===== src/rtl/dsi_pkg.sv =====
// Shared types and constants for the DSI transmit scheduler: data types,
// scheduler states and the latched packet request.
package dsi_pkg;

  localparam logic [5:0] DT_VSS    = 6'h01;
  localparam logic [5:0] DT_HSS    = 6'h21;
  localparam logic [5:0] DT_RGB888 = 6'h3E;

  typedef enum logic [1:0] {IDLE, ISSUE, WAIT_DONE} state_t;

  // Which source the packet in flight came from, so its accept side effects land correctly.
  typedef enum logic [1:0] {SRC_VSS, SRC_HSS, SRC_LINE, SRC_CMD} src_t;

  typedef struct packed {
    logic        long_pkt;
    logic [7:0]  di;
    logic [15:0] wc;
  } pkt_req_t;

  function automatic pkt_req_t make_short(input logic [1:0] vc, input logic [5:0] dt);
    pkt_req_t r;
    r.long_pkt = 1'b0;
    r.di       = {vc, dt};
    r.wc       = 16'h0000;
    return r;
  endfunction

endpackage


===== src/rtl/dsi_watchdog.sv =====
// Transfer watchdog: cleared by load, counts while enabled, and flags expire
// on the TIMEOUT-th enabled cycle.
import dsi_pkg::*;

module dsi_watchdog #(
  parameter int TIMEOUT = 4096
) (
  input  logic clk,
  input  logic rst_n,
  input  logic load,
  input  logic en,
  output logic expire
);

  localparam int CW = $clog2(TIMEOUT + 1);

  logic [CW-1:0] cnt_q, cnt_d;

  assign expire = en && (cnt_q == CW'(TIMEOUT - 1));

  always_comb begin
    cnt_d = cnt_q;
    if (load) begin
      cnt_d = '0;
    end else if (en && !expire) begin
      cnt_d = cnt_q + 1'b1;
    end
  end

  always_ff @(posedge clk or negedge rst_n) begin
    if (!rst_n) begin
      cnt_q <= '0;
    end else begin
      cnt_q <= cnt_d;
    end
  end

endmodule


===== src/rtl/dsi_tx_scheduler.sv =====
// DSI packet scheduler: arbitrates sync short packets, video line packets and
// register commands into one-at-a-time packetizer handshakes.
import dsi_pkg::*;

module dsi_tx_scheduler #(
  parameter int         FRAME_DEPTH = 720,
  parameter logic [1:0] VC          = 2'd0,
  parameter int         TIMEOUT     = 4096
) (
  input  logic                             dsi_clk,
  input  logic                             dsi_rst,
  input  logic                             video_en,
  input  logic                             vsync_p,
  input  logic                             hsync_p,
  input  logic                             line_ready,
  input  logic [15:0]                      line_wc,
  output logic                             line_ack,
  input  logic                             cmd_valid,
  input  logic [7:0]                       cmd_di,
  input  logic [15:0]                      cmd_wc,
  input  logic                             cmd_long,
  output logic                             cmd_ready,
  output logic                             pkt_valid,
  input  logic                             pkt_ready,
  output logic                             pkt_long,
  output logic [7:0]                       pkt_di,
  output logic [15:0]                      pkt_wc,
  input  logic                             pkt_done,
  output logic [$clog2(FRAME_DEPTH+1)-1:0] line_cnt,
  output logic                             frame_done,
  output logic                             busy,
  output logic                             sync_ovf,
  output logic                             timeout_err,
  input  logic                             err_clr
);

  localparam int LCW = $clog2(FRAME_DEPTH + 1);

  state_t         state_q, state_d;
  src_t           src_q, src_d;
  pkt_req_t       req_q, req_d;
  logic [LCW-1:0] line_cnt_q, line_cnt_d;
  logic           pend_vss_q, pend_vss_d, pend_hss_q, pend_hss_d;
  logic           line_armed_q, line_armed_d;
  logic           line_ack_q, line_ack_d, cmd_ready_q, cmd_ready_d;
  logic           frame_done_q, frame_done_d;
  logic           sync_ovf_q, sync_ovf_d, timeout_err_q, timeout_err_d;
  logic           pkt_valid_q, pkt_valid_d, busy_q, busy_d;
  logic           accept, acc_vss, acc_hss, acc_line, acc_cmd;
  logic           ovf_set, wd_expire, wd_en;

  assign wd_en = (state_q == WAIT_DONE);

  dsi_watchdog #(.TIMEOUT(TIMEOUT)) u_watchdog (
    .clk    (dsi_clk),
    .rst_n  (dsi_rst),
    .load   (accept),
    .en     (wd_en),
    .expire (wd_expire)
  );

  always_comb begin
    accept   = pkt_valid_q && pkt_ready;
    acc_vss  = accept && (src_q == SRC_VSS);
    acc_hss  = accept && (src_q == SRC_HSS);
    acc_line = accept && (src_q == SRC_LINE);
    acc_cmd  = accept && (src_q == SRC_CMD);

    // An overrun is a pulse landing on a flag that is still owed a packet.
    ovf_set = video_en && ((vsync_p && pend_vss_q && !acc_vss) ||
                           (hsync_p && pend_hss_q && !acc_hss));
    pend_vss_d = video_en && ((pend_vss_q && !acc_vss) || vsync_p);
    pend_hss_d = video_en && ((pend_hss_q && !acc_hss) || hsync_p);

    line_armed_d = line_armed_q;
    if (!video_en || acc_vss || acc_line) begin
      line_armed_d = 1'b0;
    end else if (acc_hss) begin
      line_armed_d = 1'b1;
    end

    frame_done_d = 1'b0;
    line_cnt_d   = line_cnt_q;
    if (acc_vss) begin
      line_cnt_d = '0;
    end else if (acc_line) begin
      if (line_cnt_q == LCW'(FRAME_DEPTH - 1)) begin
        line_cnt_d   = '0;
        frame_done_d = 1'b1;
      end else begin
        line_cnt_d = line_cnt_q + 1'b1;
      end
    end

    line_ack_d    = acc_line;
    cmd_ready_d   = acc_cmd;
    sync_ovf_d    = (sync_ovf_q && !err_clr) || ovf_set;
    timeout_err_d = (timeout_err_q && !err_clr) || (wd_expire && !pkt_done);

    state_d = state_q;
    src_d   = src_q;
    req_d   = req_q;
    unique case (state_q)
      IDLE: begin
        if (video_en && pend_vss_q) begin
          state_d = ISSUE;
          src_d   = SRC_VSS;
          req_d   = make_short(VC, DT_VSS);
        end else if (video_en && pend_hss_q) begin
          state_d = ISSUE;
          src_d   = SRC_HSS;
          req_d   = make_short(VC, DT_HSS);
        end else if (video_en && line_ready && line_armed_q) begin
          state_d      = ISSUE;
          src_d        = SRC_LINE;
          req_d.long_pkt = 1'b1;
          req_d.di     = {VC, DT_RGB888};
          req_d.wc     = line_wc;
        end else if (cmd_valid) begin
          state_d        = ISSUE;
          src_d          = SRC_CMD;
          req_d.long_pkt = cmd_long;
          req_d.di       = cmd_di;
          req_d.wc       = cmd_wc;
        end
      end
      ISSUE: begin
        if (pkt_ready) state_d = WAIT_DONE;
      end
      WAIT_DONE: begin
        // A stalled lane manager forfeits the packet; nothing is re-queued.
        if (pkt_done || wd_expire) state_d = IDLE;
      end
      default: state_d = IDLE;
    endcase

    pkt_valid_d = (state_d == ISSUE);
    busy_d      = (state_d != IDLE);
  end

  always_ff @(posedge dsi_clk or negedge dsi_rst) begin
    if (!dsi_rst) begin
      state_q       <= IDLE;
      src_q         <= SRC_VSS;
      req_q         <= '0;
      line_cnt_q    <= '0;
      pend_vss_q    <= 1'b0;
      pend_hss_q    <= 1'b0;
      line_armed_q  <= 1'b0;
      line_ack_q    <= 1'b0;
      cmd_ready_q   <= 1'b0;
      frame_done_q  <= 1'b0;
      sync_ovf_q    <= 1'b0;
      timeout_err_q <= 1'b0;
      pkt_valid_q   <= 1'b0;
      busy_q        <= 1'b0;
    end else begin
      state_q       <= state_d;
      src_q         <= src_d;
      req_q         <= req_d;
      line_cnt_q    <= line_cnt_d;
      pend_vss_q    <= pend_vss_d;
      pend_hss_q    <= pend_hss_d;
      line_armed_q  <= line_armed_d;
      line_ack_q    <= line_ack_d;
      cmd_ready_q   <= cmd_ready_d;
      frame_done_q  <= frame_done_d;
      sync_ovf_q    <= sync_ovf_d;
      timeout_err_q <= timeout_err_d;
      pkt_valid_q   <= pkt_valid_d;
      busy_q        <= busy_d;
    end
  end

  assign line_ack    = line_ack_q;
  assign cmd_ready   = cmd_ready_q;
  assign pkt_valid   = pkt_valid_q;
  assign pkt_long    = req_q.long_pkt;
  assign pkt_di      = req_q.di;
  assign pkt_wc      = req_q.wc;
  assign line_cnt    = line_cnt_q;
  assign frame_done  = frame_done_q;
  assign busy        = busy_q;
  assign sync_ovf    = sync_ovf_q;
  assign timeout_err = timeout_err_q;

endmodule


===== config.mk =====
export PLATFORM = asap7
export DESIGN_NAME = dsi_tx_scheduler
export DESIGN_NICKNAME = d
export VERILOG_FILES = /design/src/rtl/dsi_pkg.sv /design/src/rtl/dsi_watchdog.sv /design/src/rtl/dsi_tx_scheduler.sv
export SDC_FILE = /design/constraint.sdc
export NUM_CORES = 1
export LEC_CHECK = 0
export BUFFER_PORTS_ARGS = -buffer_cell BUFx2_ASAP7_75t_R
export CAP_MARGIN = 10
export CORE_MARGIN = 1
export CORE_UTILIZATION = 35
export CORNER = BC
export DETAILED_ROUTE_END_ITERATION = 8
export GPL_ROUTABILITY_DRIVEN = 1
export GPL_TIMING_DRIVEN = 0
export PLACE_DENSITY = 0.63
export SYNTH_ARGS = -nofsm -noshare
export SYNTH_HDL_FRONTEND = slang
export SYNTH_HIERARCHICAL = 1
export SYNTH_MINIMUM_KEEP_SIZE = 0
export SYNTH_SLANG_ARGS = --single-unit

===== constraint.sdc =====
# times in ps, capacitances in fF
create_clock -name dsi_clk -period 210 [get_ports dsi_clk]
set_input_delay 42 -clock dsi_clk [delete_from_list [all_inputs] [get_ports dsi_clk]]
set_output_delay 42 -clock dsi_clk [all_outputs]
set_load 2 [all_outputs]

After elaboration in Yosys (flattened, before gate mapping)
Index checks and enable logic that the tools add are counted.
{"block": "word_totals", "ff_bits": 62, "in_bits": 51, "output_inout_bits": 42, "elab_cells": 97}
{"block": "op_classes", "n_addsub": 2, "eq_ne": 8, "mux": 25, "n_reduce_logical": 45}
{"operator": "$mux W25", "count": 4}
{"operator": "$mux W10", "count": 3}
{"operator": "$mux W13", "count": 2}
{"operator": "$logic_and A1 B1 Y1", "count": 23}
{"operator": "$mux W2", "count": 10}
{"operator": "$add A13 B1 Y13 const B", "count": 1}
{"operator": "$eq A13 B12 Y1 const B", "count": 1}
{"operator": "$add A10 B1 Y10 const B", "count": 1}
{"operator": "$eq A10 B10 Y1 const B", "count": 1}
{"operator": "$logic_or A1 B1 Y1", "count": 8}
{"operator": "$reduce_bool A2 Y1", "count": 4}
{"operator": "$eq A2 B1 Y1 const B", "count": 3}
{"operator": "$eq A2 B2 Y1 const B", "count": 3}
{"operator": "$logic_not A1 Y1", "count": 6}
{"operator": "$pmux W2 S3", "count": 1}
{"operator": "$mux W1", "count": 5}
{"operator": "$logic_not A2 Y1", "count": 2}
{"operator": "$reduce_bool A4 Y1", "count": 1}
{"operator": "$reduce_and A2 Y1", "count": 1}

Logic depth before layout (Yosys ltp)
Gate-level depths: netlist of run 1.
{"block": "depth", "depth_word": 7, "ltp_mapped": 10, "mapped_depth_nobuf": 8}

Modules after synthesis
The synthesis of run 1 kept the hierarchy.
{"mod": "dsi_tx_scheduler", "instances": 1, "cells_each": 271, "area_each_um2": 37.383, "seq_area_each_um2": 18.196}
{"mod": "dsi_watchdog", "instances": 1, "cells_each": 93, "area_each_um2": 12.568, "seq_area_each_um2": 4.928}

Worst setup path after synthesis of run 1
Ideal clock, no wire load.
{"block": "synth_path", "path_kind": "reg-to-reg", "from": "register, netlist name pkt_valid", "to": "register busy_q (netlist: busy)", "setup_time_ps": 14.7, "t_arrival_ps": 200.6, "required_time_ps": 195.3, "setup_slack_ps": -5.3, "path_stages_with_launch": 11, "path_buffers": 2, "period_less_slack_ps": 215.3, "path_cell_list": "DFFASRHQNx1 -> INVx2 -> NOR2x1 -> BUFx2 -> NAND2x1 -> NOR3x1 -> AND2x2 -> INVx1 -> AO32x1 -> BUFx2 -> AO21x1"}
{"element": "end signal, assigned", "line_no": "dsi_tx_scheduler.sv:171", "rtl": "busy_q <= busy_d;"}
{"element": "end, declared", "line_no": "dsi_tx_scheduler.sv:48", "rtl": "logic pkt_valid_q, pkt_valid_d, busy_q, busy_d;"}

==> out/metrics.yaml, run 1 <==
worst_setup_path:
  critical_path_required_ps: 241
  r2r-start: "pkt_valid"
  cp-start-kind: "flop"
  reg2reg_slack_ps: 5
  crit_fanout: 10
  path_delay_family: "simple AND/OR/NAND/NOR gates"
  cpMaxStageDelayCell: "DFFASRHQNx1"
  cp.depth: 10
  r2r-end: "busy"
  ff2ff_path_depth: 10
  worstSetupPathType: "flop to flop"
  cpPeakStageDelay_ps: 48
  crit_end: "busy"
  crit_start: "pkt_valid"
  arrival_ps: 236
  critPathBufInv: 4
  crit_chain: "INVx2, NOR2x1, BUFx4f, NAND2x2, NOR3x1, AND2x2, INVx1, AO32x1, BUFx2, AO21x1"
  critPathCaptureType: "flop"
flow_run:
  drv_cap: 0
clocking:
  clk_pin_slew_ps: 16
  cts_max_level: 3
  clk_path_buf_depth: 2
  clockRootBuffer: "BUFx4"
  clock_latency_ps: 46
  ctsHoldBuffers: 0
  cts.sinks: 61
  cts_tree: "built"
  cts_inserted_buffers: 9
final_layout:
  final_cell_mix: "107 x BUFx2, 73 x INVx1, 61 x DFFASRHQNx1, 61 x TIEHIx1, 42 x AO21x1"
  instances_no_fill: 618
  nNetsFinal: 578
  area_growth_pct: 27.99
  mostFrequentLayoutCell: "BUFx2"
  num_antenna_cells: 0
  drive_gt1_frac: 0.3383
floorplan:
  die_h_um: 13.95
  initial_core_util: 0.3622
  rows: 43
  dieArea_um2: 194.5
  die_w_um: 13.95
  core-area_um2: 137.9
  pin_count: 93
pwr:
  max-vdd-ir-drop_mv: 8.824
  powerDensity_nw_per_um2: 27090
  p_leak_uw: 0.02914
  p_int_uw: 1097
  p_seq_frac: 0.353
  p_clk_frac: 0.218
  p_sw_frac: 0.3668
  p_total_uw: 1732
  p_sw_uw: 635.3
  combPwrFrac: 0.429
sta:
  slew_violations: 0
  finalHoldViolCount: 0
  period_needed_ps: 204.8
  slew_headroom: 0.3508
  worstMarginPinSlew_ps: 207.8
  fin_crit_sh: 0.9751
  skew_ps: 3.680
  rsz0062_at_grt: "false"
  setup_viol: 0
  fmax_mhz: 4884
drt:
  vias_per_cell: 6.469
  ant_nets: 0
  wire_per_inst_um: 1.825
  drt-initial-drc-count: 121
  totalWireLength_mm: 1.128
  vias: 3998
  drt_first_pass_iters: 3
  route.detailed.drc: 0
grt:
  grt_pass1_vias: 3820
  grt_overflow: 0
  grt_max_degree: 62
  grt_pass1_wl_mm: 1.812
  grt_usage: 0.07236
placement:
  dp_cells: 600
  gp_congestion: 0.5445
  io_buffers: 91
  place_hpwl_um: 861.4
synth:
  avgSynthCellArea_um2: 0.1372
  synth_flop_cell: "DFFASRHQNx1"
  synth_area_um2: 49.95
  ys_ff_latch: 61
  yosysWarnings: 33
  seq_area_frac_synth: 0.4629
  synthDistinctLibCells: 34
  ys_async_sr_fraction: 1.000
  synthCells: 364
min_path:
  holdCritPathClass: "input pin to flop"
  min_path_cells: 2
outcome:
  outcome: "completed"
==> stage by stage <==
step | instance area, µm² | setup TNS [ps] | util | setup WS [ps] | hold WS [ps]
finish | 63.93 | 0 | 0.4635 | 5.239 | 9.536
detailed placement | 61.75 | -8.590 | 0.4477 | -8.590 | 38.91
global route | 63.93 | 0 | 0.4635 | 0.2632 | 6.966
CTS | 63.79 | 0 | 0.4625 | 0.02509 | 8.432
global placement | 61.75 | -9.110 | 0.4477 | -9.110 | 38.29
floorplan | 52.60 | 0 | - | 2.765 | 25.10
==> flip-flops by register name, indices dropped and copies added (netlist names), 2 cells and up <==
| signal | cells |
|---|---|
| line_cnt | 10 |
| pkt_wc | 16 |
| src_q | 2 |
| pkt_di | 8 |
| u_watchdog/cnt_q | 13 |
==> worst reg2reg max path, delay by kind of cell, from the launching register on <==
kind	cells	stage delay, ps
AOI/OAI and AO/OA	2	28
DFF	1	48
buffers and inverters	4	52
and+or+nand+nor	4	61
==> per-layer routing <==
layer  share of wire  wire [µm]  vias to the layer above  track usage
M6                 0          0                        0            0
M2              0.39        435                     2181       0.1628
M7                 0          0                        -            0
M5             0.070         79                        2      0.03621
M1                 -          -                     1513            -
M4             0.087         98                       77      0.02614
M3              0.46        514                      225       0.1331
==> how the worst min path moves through the flow <==
| stage | start | end | slack, ps |
|---|---|---|---|
| 5_1_grt | hsync_p | pend_hss_q | 7 |
| 6_report | hsync_p | pend_hss_q | 10 |
| 3_5_place_dp | pkt_di[0] | pkt_di[0] | 39 |
| 4_1_cts | hsync_p | pend_hss_q | 8 |
| 3_3_place_gp | pkt_di[0] | pkt_di[0] | 38 |
| 2_1_floorplan | dsi_rst | busy | 25 |
==> synth_stat cells (all sizes together), types with 2 or more instances <==
cell | count | share of area
INV | 74 | 0.065
DFFASRHQN | 61 | 0.46
AO21 | 42 | 0.074
AO22 | 22 | 0.058
BUF | 22 | 0.037
AND3 | 19 | 0.034
AND4 | 19 | 0.039
OR3 | 11 | 0.019
AND2 | 10 | 0.018
OR4 | 10 | 0.021
NAND2 | 9 | 0.016
OA21 | 9 | 0.018
OR2 | 9 | 0.016
OAI21 | 7 | 0.016
NOR2 | 6 | 0.011
NOR3 | 6 | 0.019
OA211 | 5 | 0.012
OR5 | 5 | 0.012
AOI21 | 4 | 0.0093
AND5 | 2 | 0.0047
AO31 | 2 | 0.0093
AO32 | 2 | 0.0047
OA31 | 2 | 0.0088
TIEHI | 2 | 0.0018
==> logic make-up (layout without fill, tap and decap cells) <==
group / Yosys count / count (layout) / synth area share
flip-flops: 61 / 61 / 0.4629
other: 2 / 61 / 0.001751
buffers and inverters: 96 / 205 / 0.1022
AO/OA/AOI/OAI: 98 / 98 / 0.2210
XOR/XNOR: 1 / 1 / 0.003211
AND/OR/NAND/NOR: 106 / 106 / 0.2090
==> power by group through the flow <==
stage          Clock (µW)  Sequential, µW  Combinational [µW]
2_1_floorplan           0             611                 525
3_3_place_gp            0             623                 723
3_5_place_dp            0             625                 727
4_1_cts               385             611                 741
5_1_grt               400             618                 785
6_report              378             611                 743
==> area by class of cell <==
| cell class | instances | area (µm²) |
|---|---|---|
| buffer | 21 | 1.823 |
| tap | 86 | 2.508 |
| timing repair buffer | 94 | 6.896 |
| tie | 61 | 2.668 |
| multi-input combinational | 205 | 21.71 |
| clock buffer | 14 | 1.808 |
| fill | 762 | 73.99 |
| clock inverter | 2 | 0.1458 |
| inverter | 74 | 3.251 |
| sequential | 61 | 23.12 |
==> what timing repair did <==
action,in CTS,in global routing
gates resized for setup,0,2
setup endpoints to repair,1,1
pin swaps,0,0
setup buffers,1,2
(Power assumes the default switching activity.)
==> inputs of run 2 (changes only) <==
--- a/config.mk
+++ b/config.mk
@@ -14,6 +14,7 @@
 export GPL_ROUTABILITY_DRIVEN = 1
 export GPL_TIMING_DRIVEN = 0
 export PLACE_DENSITY = 0.63
+export SETUP_SLACK_MARGIN = 40.0
 export SYNTH_ARGS = -nofsm -noshare
 export SYNTH_HDL_FRONTEND = slang
 export SYNTH_HIERARCHICAL = 1
==> out/metrics.yaml, run 2 (same netlist as run 1, synthesis figures left out) <==
grt:
  grt_usage: 0.07576  # +0.003392
  grt_max_degree: 62  # unchanged
  grt_overflow: 0  # unchanged
  grt_pass1_wl_mm: 1.887  # +4.1%
  grt_pass1_vias: 4019  # +5.2%
drt:
  vias: 4283  # +7.1%
  vias_per_cell: 6.431  # -0.59%
  dr_wl_m3_um: 572  # +11%
  route.detailed.drc: 0  # unchanged
  drt-m2-wl_um: 465  # +6.9%
  drt-initial-drc-count: 78  # -36%
  wire_per_inst_um: 1.833  # +0.44%
  top_layer: "M5"
  ant_nets: 0  # unchanged
  drt_first_pass_iters: 4  # +1
  totalWireLength_mm: 1.221  # +8.2%
  dr_wl_m4_um: 100  # +2.0%
floorplan:
  rows: 43  # unchanged
  core-area_um2: 137.9  # unchanged
  initial_core_util: 0.3622  # unchanged
  pin_count: 93  # unchanged
  die_h_um: 13.95  # unchanged
  die_w_um: 13.95  # unchanged
  dieArea_um2: 194.5  # unchanged
sta:
  fmax_mhz: 5144  # +5.3%
  period_needed_ps: 194.4  # -10.36 ps
  worstMarginPinSlew_ps: 207.2  # -0.5298 ps
  rsz0062_at_grt: "true"
  slew_violations: 0  # unchanged
  slew_headroom: 0.3524  # +0.001655
  skew_ps: 2.736  # -0.9442 ps
  fin_crit_sh: 0.9257  # -0.04934
  setup_viol: 0  # unchanged
  finalHoldViolCount: 0  # unchanged
worst_setup_path:
  r2r-start: "u_watchdog/cnt_q[7]"
  worstSetupPathType: "flop to flop"
  cpPeakStageDelay_ps: 50  # +2 ps
  critPathBufInv: 3  # -1
  cp-start-kind: "flop"
  ff2ff_path_depth: 8  # -2
  critPathCaptureType: "flop"
  crit_fanout: 4  # -6
  cpMaxStageDelayCell: "DFFASRHQNx1"
  critPathMostFrequentCell: "BUFx3"
  arrival_ps: 235  # about the same
  crit_start: "u_watchdog/cnt_q[7]"
  critical_path_required_ps: 250  # +9 ps
  cp.depth: 8  # -2
  crit_chain: "OR5x1, BUFx3, NOR3x1, AND2x2, INVx1, AO32x1, BUFx3, AO21x1"
  r2r-end: "busy"
  reg2reg_slack_ps: 16  # +10 ps
  crit_end: "busy"
  path_delay_family: "simple AND/OR/NAND/NOR gates"
final_layout:
  mostFrequentLayoutCell: "BUFx2"
  num_antenna_cells: 0  # unchanged
  largest_reg_flops: 16  # unchanged
  instances_no_fill: 666  # +7.8%
  seq_area_um2: 23.12  # unchanged
  fill_cells: 742  # -2.6%
  nNetsFinal: 627  # +8.5%
  final_cell_mix: "96 x BUFx2, 64 x INVx1, 61 x DFFASRHQNx1, 61 x TIEHIx1, 48 x BUFx3"
  multi_input_area_um2: 22.67  # +4.4%
  final_cell_area_um2: 70.47  # +10%
  drive_gt1_frac: 0.4569  # +0.1186
  final_util: 0.5109  # +0.04736
  area_growth_pct: 41.07
clocking:
  cts.sinks: 61  # unchanged
  cts_inserted_buffers: 9  # unchanged
  cts_max_level: 3  # unchanged
  cts_tree: "built"
  clk_pin_slew_ps: 15  # about the same
  clockRootBuffer: "BUFx4"
  ctsHoldBuffers: 0  # unchanged
  clock_latency_ps: 46  # about the same
  clk_path_buf_depth: 2  # unchanged
placement:
  dp_cells: 600  # unchanged
  io_buffers: 91  # unchanged
  place_area_um2: 62.10  # +0.57%
  gp_congestion: 0.5414  # -0.57%
  place_hpwl_um: 863.7  # +0.27%
pwr:
  p_sw_frac: 0.3554  # -0.01143
  max-vdd-ir-drop_mv: 8.854  # +0.33%
  p_total_uw: 1955  # +13%
  p_clk_frac: 0.186  # -0.032
  p_sw_uw: 694.7  # +9.3%
  combPwrFrac: 0.505  # +0.076
  p_seq_frac: 0.309  # -0.044
  powerDensity_nw_per_um2: 27740  # +2.4%
  p_leak_uw: 0.03836  # +32%
  p_int_uw: 1260  # +15%
min_path:
  holdCritPathClass: "input pin to flop"
flow_run:
  drv_cap: 0  # unchanged
outcome:
  outcome: "completed"
-- run 2: cell types whose count changed in the layout (fill, tap and decap cells not counted), sizes merged --
cell | before | now
BUF | 129 | 179
INV | 76 | 74
-- run 2: per-layer routing --
layer  up-vias  GRT usage
M7           -          0
M6           0          0
M3         261     0.1421
M1        1609          -
M4          89    0.02430
M5           0    0.03983
M2        2324     0.1682
-- run 2: what timing repair did --
item / CTS / global route
setup buffers: 33 / 13
gates resized for setup: 23 / 56
endpoints found under the setup margin: 56 / 56
gates cloned: 1 / 4
pin swaps: 13 / 40
-- run 2: worst min path at each step --
stage,slack (ps),from,to,cells past startpoint
global placement,38,pkt_di[0],pkt_di[0],1
CTS,10,hsync_p,pend_hss_q,2
global route,8,hsync_p,pend_hss_q,2
detailed placement,39,pkt_di[0],pkt_di[0],1
floorplan,25,dsi_rst,busy,0
finish,11,hsync_p,pend_hss_q,2
-- run 2: layout make-up --
class / instances / area share
multi-input combinational: 205 / 0.3217
sequential: 61 / 0.3282
buffer: 22 / 0.03393
timing repair buffer: 142 / 0.1676
clock buffer: 15 / 0.02586
inverter: 74 / 0.04924
tap: 86 / 0.03559
tie: 61 / 0.03786
-- run 2: power groups by stage --
| stage | Combinational (µW) | Clock, µW | Sequential (µW) |
|---|---|---|---|
| final | 987 | 363 | 604 |
| after floorplan | 539 | 0 | 611 |
| after global routing | 1030 | 383 | 610 |
| after global placement | 739 | 0 | 621 |
| after CTS | 848 | 366 | 606 |
| after detailed placement | 747 | 0 | 623 |
-- run 2: per-stage QoR --
step	TNS (ps)	worst slack [ps]	hold slack, ps
2_1_floorplan	0	7.708	25.10
3_3_place_gp	-4.276	-4.276	38.49
3_5_place_dp	-6.650	-6.650	39.14
4_1_cts	0	17.85	9.537
5_1_grt	0	13.39	7.740
6_report	0	15.60	10.70
==> inputs of run 3 (changes only) <==
--- a/config.mk
+++ b/config.mk
@@ -13,6 +13,7 @@
 export DETAILED_ROUTE_END_ITERATION = 8
 export GPL_ROUTABILITY_DRIVEN = 1
 export GPL_TIMING_DRIVEN = 0
+export MAX_ROUTING_LAYER = M5
 export PLACE_DENSITY = 0.63
 export SETUP_SLACK_MARGIN = 40.0
 export SYNTH_ARGS = -nofsm -noshare
==> out/metrics.yaml, run 3 (same netlist as run 1, synthesis figures left out) <==
worst_setup_path:
  cpPeakStageDelay_ps: 50  # about the same
  worstSetupPathType: "flop to flop"
  critical_path_required_ps: 250  # about the same
  critPathBufInv: 3  # unchanged
  crit_fanout: 4  # unchanged
  r2r-start: "u_watchdog/cnt_q[7]"
  cp-start-kind: "flop"
  crit_start: "u_watchdog/cnt_q[7]"
  cpMaxStageDelayCell: "DFFASRHQNx1"
  critPathMostFrequentCell: "BUFx3"
  critPathCaptureType: "flop"
  arrival_ps: 234  # about the same
  path_delay_family: "simple AND/OR/NAND/NOR gates"
  crit_chain: "OR5x1, BUFx3, NOR3x1, AND2x2, INVx1, AO32x1, BUFx3, AO21x1"
floorplan:
  pin_count: 93  # unchanged
  initial_core_util: 0.3622  # unchanged
  die_h_um: 13.95  # unchanged
  rows: 43  # unchanged
  die_w_um: 13.95  # unchanged
  core-area_um2: 137.9  # unchanged
  dieArea_um2: 194.5  # unchanged
clocking:
  cts.sinks: 61  # unchanged
  ctsHoldBuffers: 0  # unchanged
  cts_tree: "built"
  clk_pin_slew_ps: 14  # about the same
  cts_max_level: 3  # unchanged
  clockRootBuffer: "BUFx4"
  clock_latency_ps: 46  # about the same
  cts_inserted_buffers: 9  # unchanged
  clk_path_buf_depth: 2  # unchanged
pwr:
  p_sw_frac: 0.3554  # about the same
  powerDensity_nw_per_um2: 27730  # about the same
  p_leak_uw: 0.03838  # about the same
  max-vdd-ir-drop_mv: 8.846  # about the same
  combPwrFrac: 0.504  # about the same
  p_int_uw: 1259  # about the same
  p_total_uw: 1953  # about the same
  p_clk_frac: 0.185  # about the same
  p_sw_uw: 694.1  # about the same
  p_seq_frac: 0.311  # +0.002
sta:
  skew_ps: 2.674  # -0.06111 ps
  slew_headroom: 0.3544  # +0.001937
  slew_violations: 0  # unchanged
  fmax_mhz: 5168  # +0.47%
  fin_crit_sh: 0.9214  # -0.004294
  worstMarginPinSlew_ps: 206.6  # -0.6199 ps
  setup_viol: 0  # unchanged
  period_needed_ps: 193.5  # -0.9017 ps
  rsz0062_at_grt: "true"
  finalHoldViolCount: 0  # unchanged
final_layout:
  area_growth_pct: 41.01  # about the same
  final_cell_area_um2: 70.44  # about the same
  largest_reg_flops: 16  # unchanged
  nNetsFinal: 626  # -0.16%
  final_cell_mix: "96 x BUFx2, 63 x INVx1, 61 x DFFASRHQNx1, 61 x TIEHIx1, 46 x BUFx3"
  final_util: 0.5107  # about the same
  drive_gt1_frac: 0.4560  # -0.0009380
  mostFrequentLayoutCell: "BUFx2"
  num_antenna_cells: 0  # unchanged
  fill_cells: 742  # unchanged
grt:
  grt_pass1_wl_mm: 1.891  # +0.21%
  grt_overflow: 0  # unchanged
  grt_usage: 0.09882  # +0.02306
  grt_max_degree: 62  # unchanged
  grt_pass1_vias: 4004  # -0.37%
drt:
  route.detailed.drc: 0  # unchanged
  totalWireLength_mm: 1.217  # -0.33%
  drt_first_pass_iters: 4  # unchanged
  vias: 4237  # -1.1%
  vias_per_cell: 6.371  # -0.93%
  wire_per_inst_um: 1.830  # -0.18%
  drt-initial-drc-count: 107  # +37%
  ant_nets: 0  # unchanged
placement:
  gp_congestion: 0.5949  # +9.9%
  io_buffers: 91  # unchanged
  place_area_um2: 62.10  # unchanged
  place_hpwl_um: 863.7  # unchanged
min_path:
  hold_start: "hsync_p"
  holdCritPathClass: "input pin to flop"
outcome:
  outcome: "completed"
flow_run:
  drv_cap: 0  # unchanged
run 3: final timing paths:
check                                  endpoint  slack, ps  depth (start not counted)
setup reg to reg                           busy         17                          8
min in group asynchronous  u_watchdog/cnt_q[11]         34                          1
hold reg to reg                       pkt_di[0]         39                          1
hold / removal                       pend_hss_q         11                          2
max in group asynchronous              pkt_long        133                          1
setup / recovery                           busy         17                          8
run 3: stage by stage:
step / setup TNS (ps) / hold slack (ps) / instances / worst slack [ps]
after floorplan: 0 / 25.10 / 423 / 7.708
after global placement: -4.349 / 38.50 / 600 / -4.349
after detailed placement: -6.725 / 39.14 / 600 / -6.725
after CTS: 0 / 9.513 / 649 / 17.81
after global routing: 0 / 7.703 / 665 / 13.73
final: 0 / 10.86 / 665 / 16.50
run 3: layout make-up:
cell class              count  area (µm²)  area share
plain buffers              22       2.391     0.03395
tie cells                  61       2.668     0.03788
flip-flops and latches     61       23.12      0.3283
well taps                  86       2.508     0.03560
multi-input cells         205       22.66      0.3217
inverters                  74       3.485     0.04947
clock buffers              15       1.823     0.02587
repair buffers            141       11.78      0.1673
run 3: metal layers:
metal	global-route usage	wire length [µm]	vias to the layer above
M1	-	-	1607
M3	0.1410	565	260
M7	-	0	-
M6	-	0	0
M5	0.04047	85	0
M4	0.02062	98	86
M2	0.1725	468	2284
run 3: what timing repair did:
item                                   CTS  global route
gates cloned                             1             4
setup endpoints to repair               56            56
pin swaps                               13            38
endpoints found under the hold margin    0             0
setup buffers                           33            12
resized for setup                       23            57
run 3: power by group through the flow:
| stage | registers (µW) | logic [µW] | clock network, µW |
|---|---|---|---|
| final | 607 | 985 | 362 |
| after global routing | 613 | 1030 | 383 |
| after CTS | 606 | 848 | 366 |
| after detailed placement | 623 | 747 | 0 |
| after global placement | 621 | 739 | 0 |
| after floorplan | 611 | 539 | 0 |
run 3: worst reg2reg max path, stage delays in order, from the launching register on:
cell         delay [ps]
DFFASRHQNx1          50
OR5x1                36
BUFx3                16
NOR3x1               12
AND2x2               17
INVx1                 5
AO32x1               21
BUFx3                14
AO21x1               18
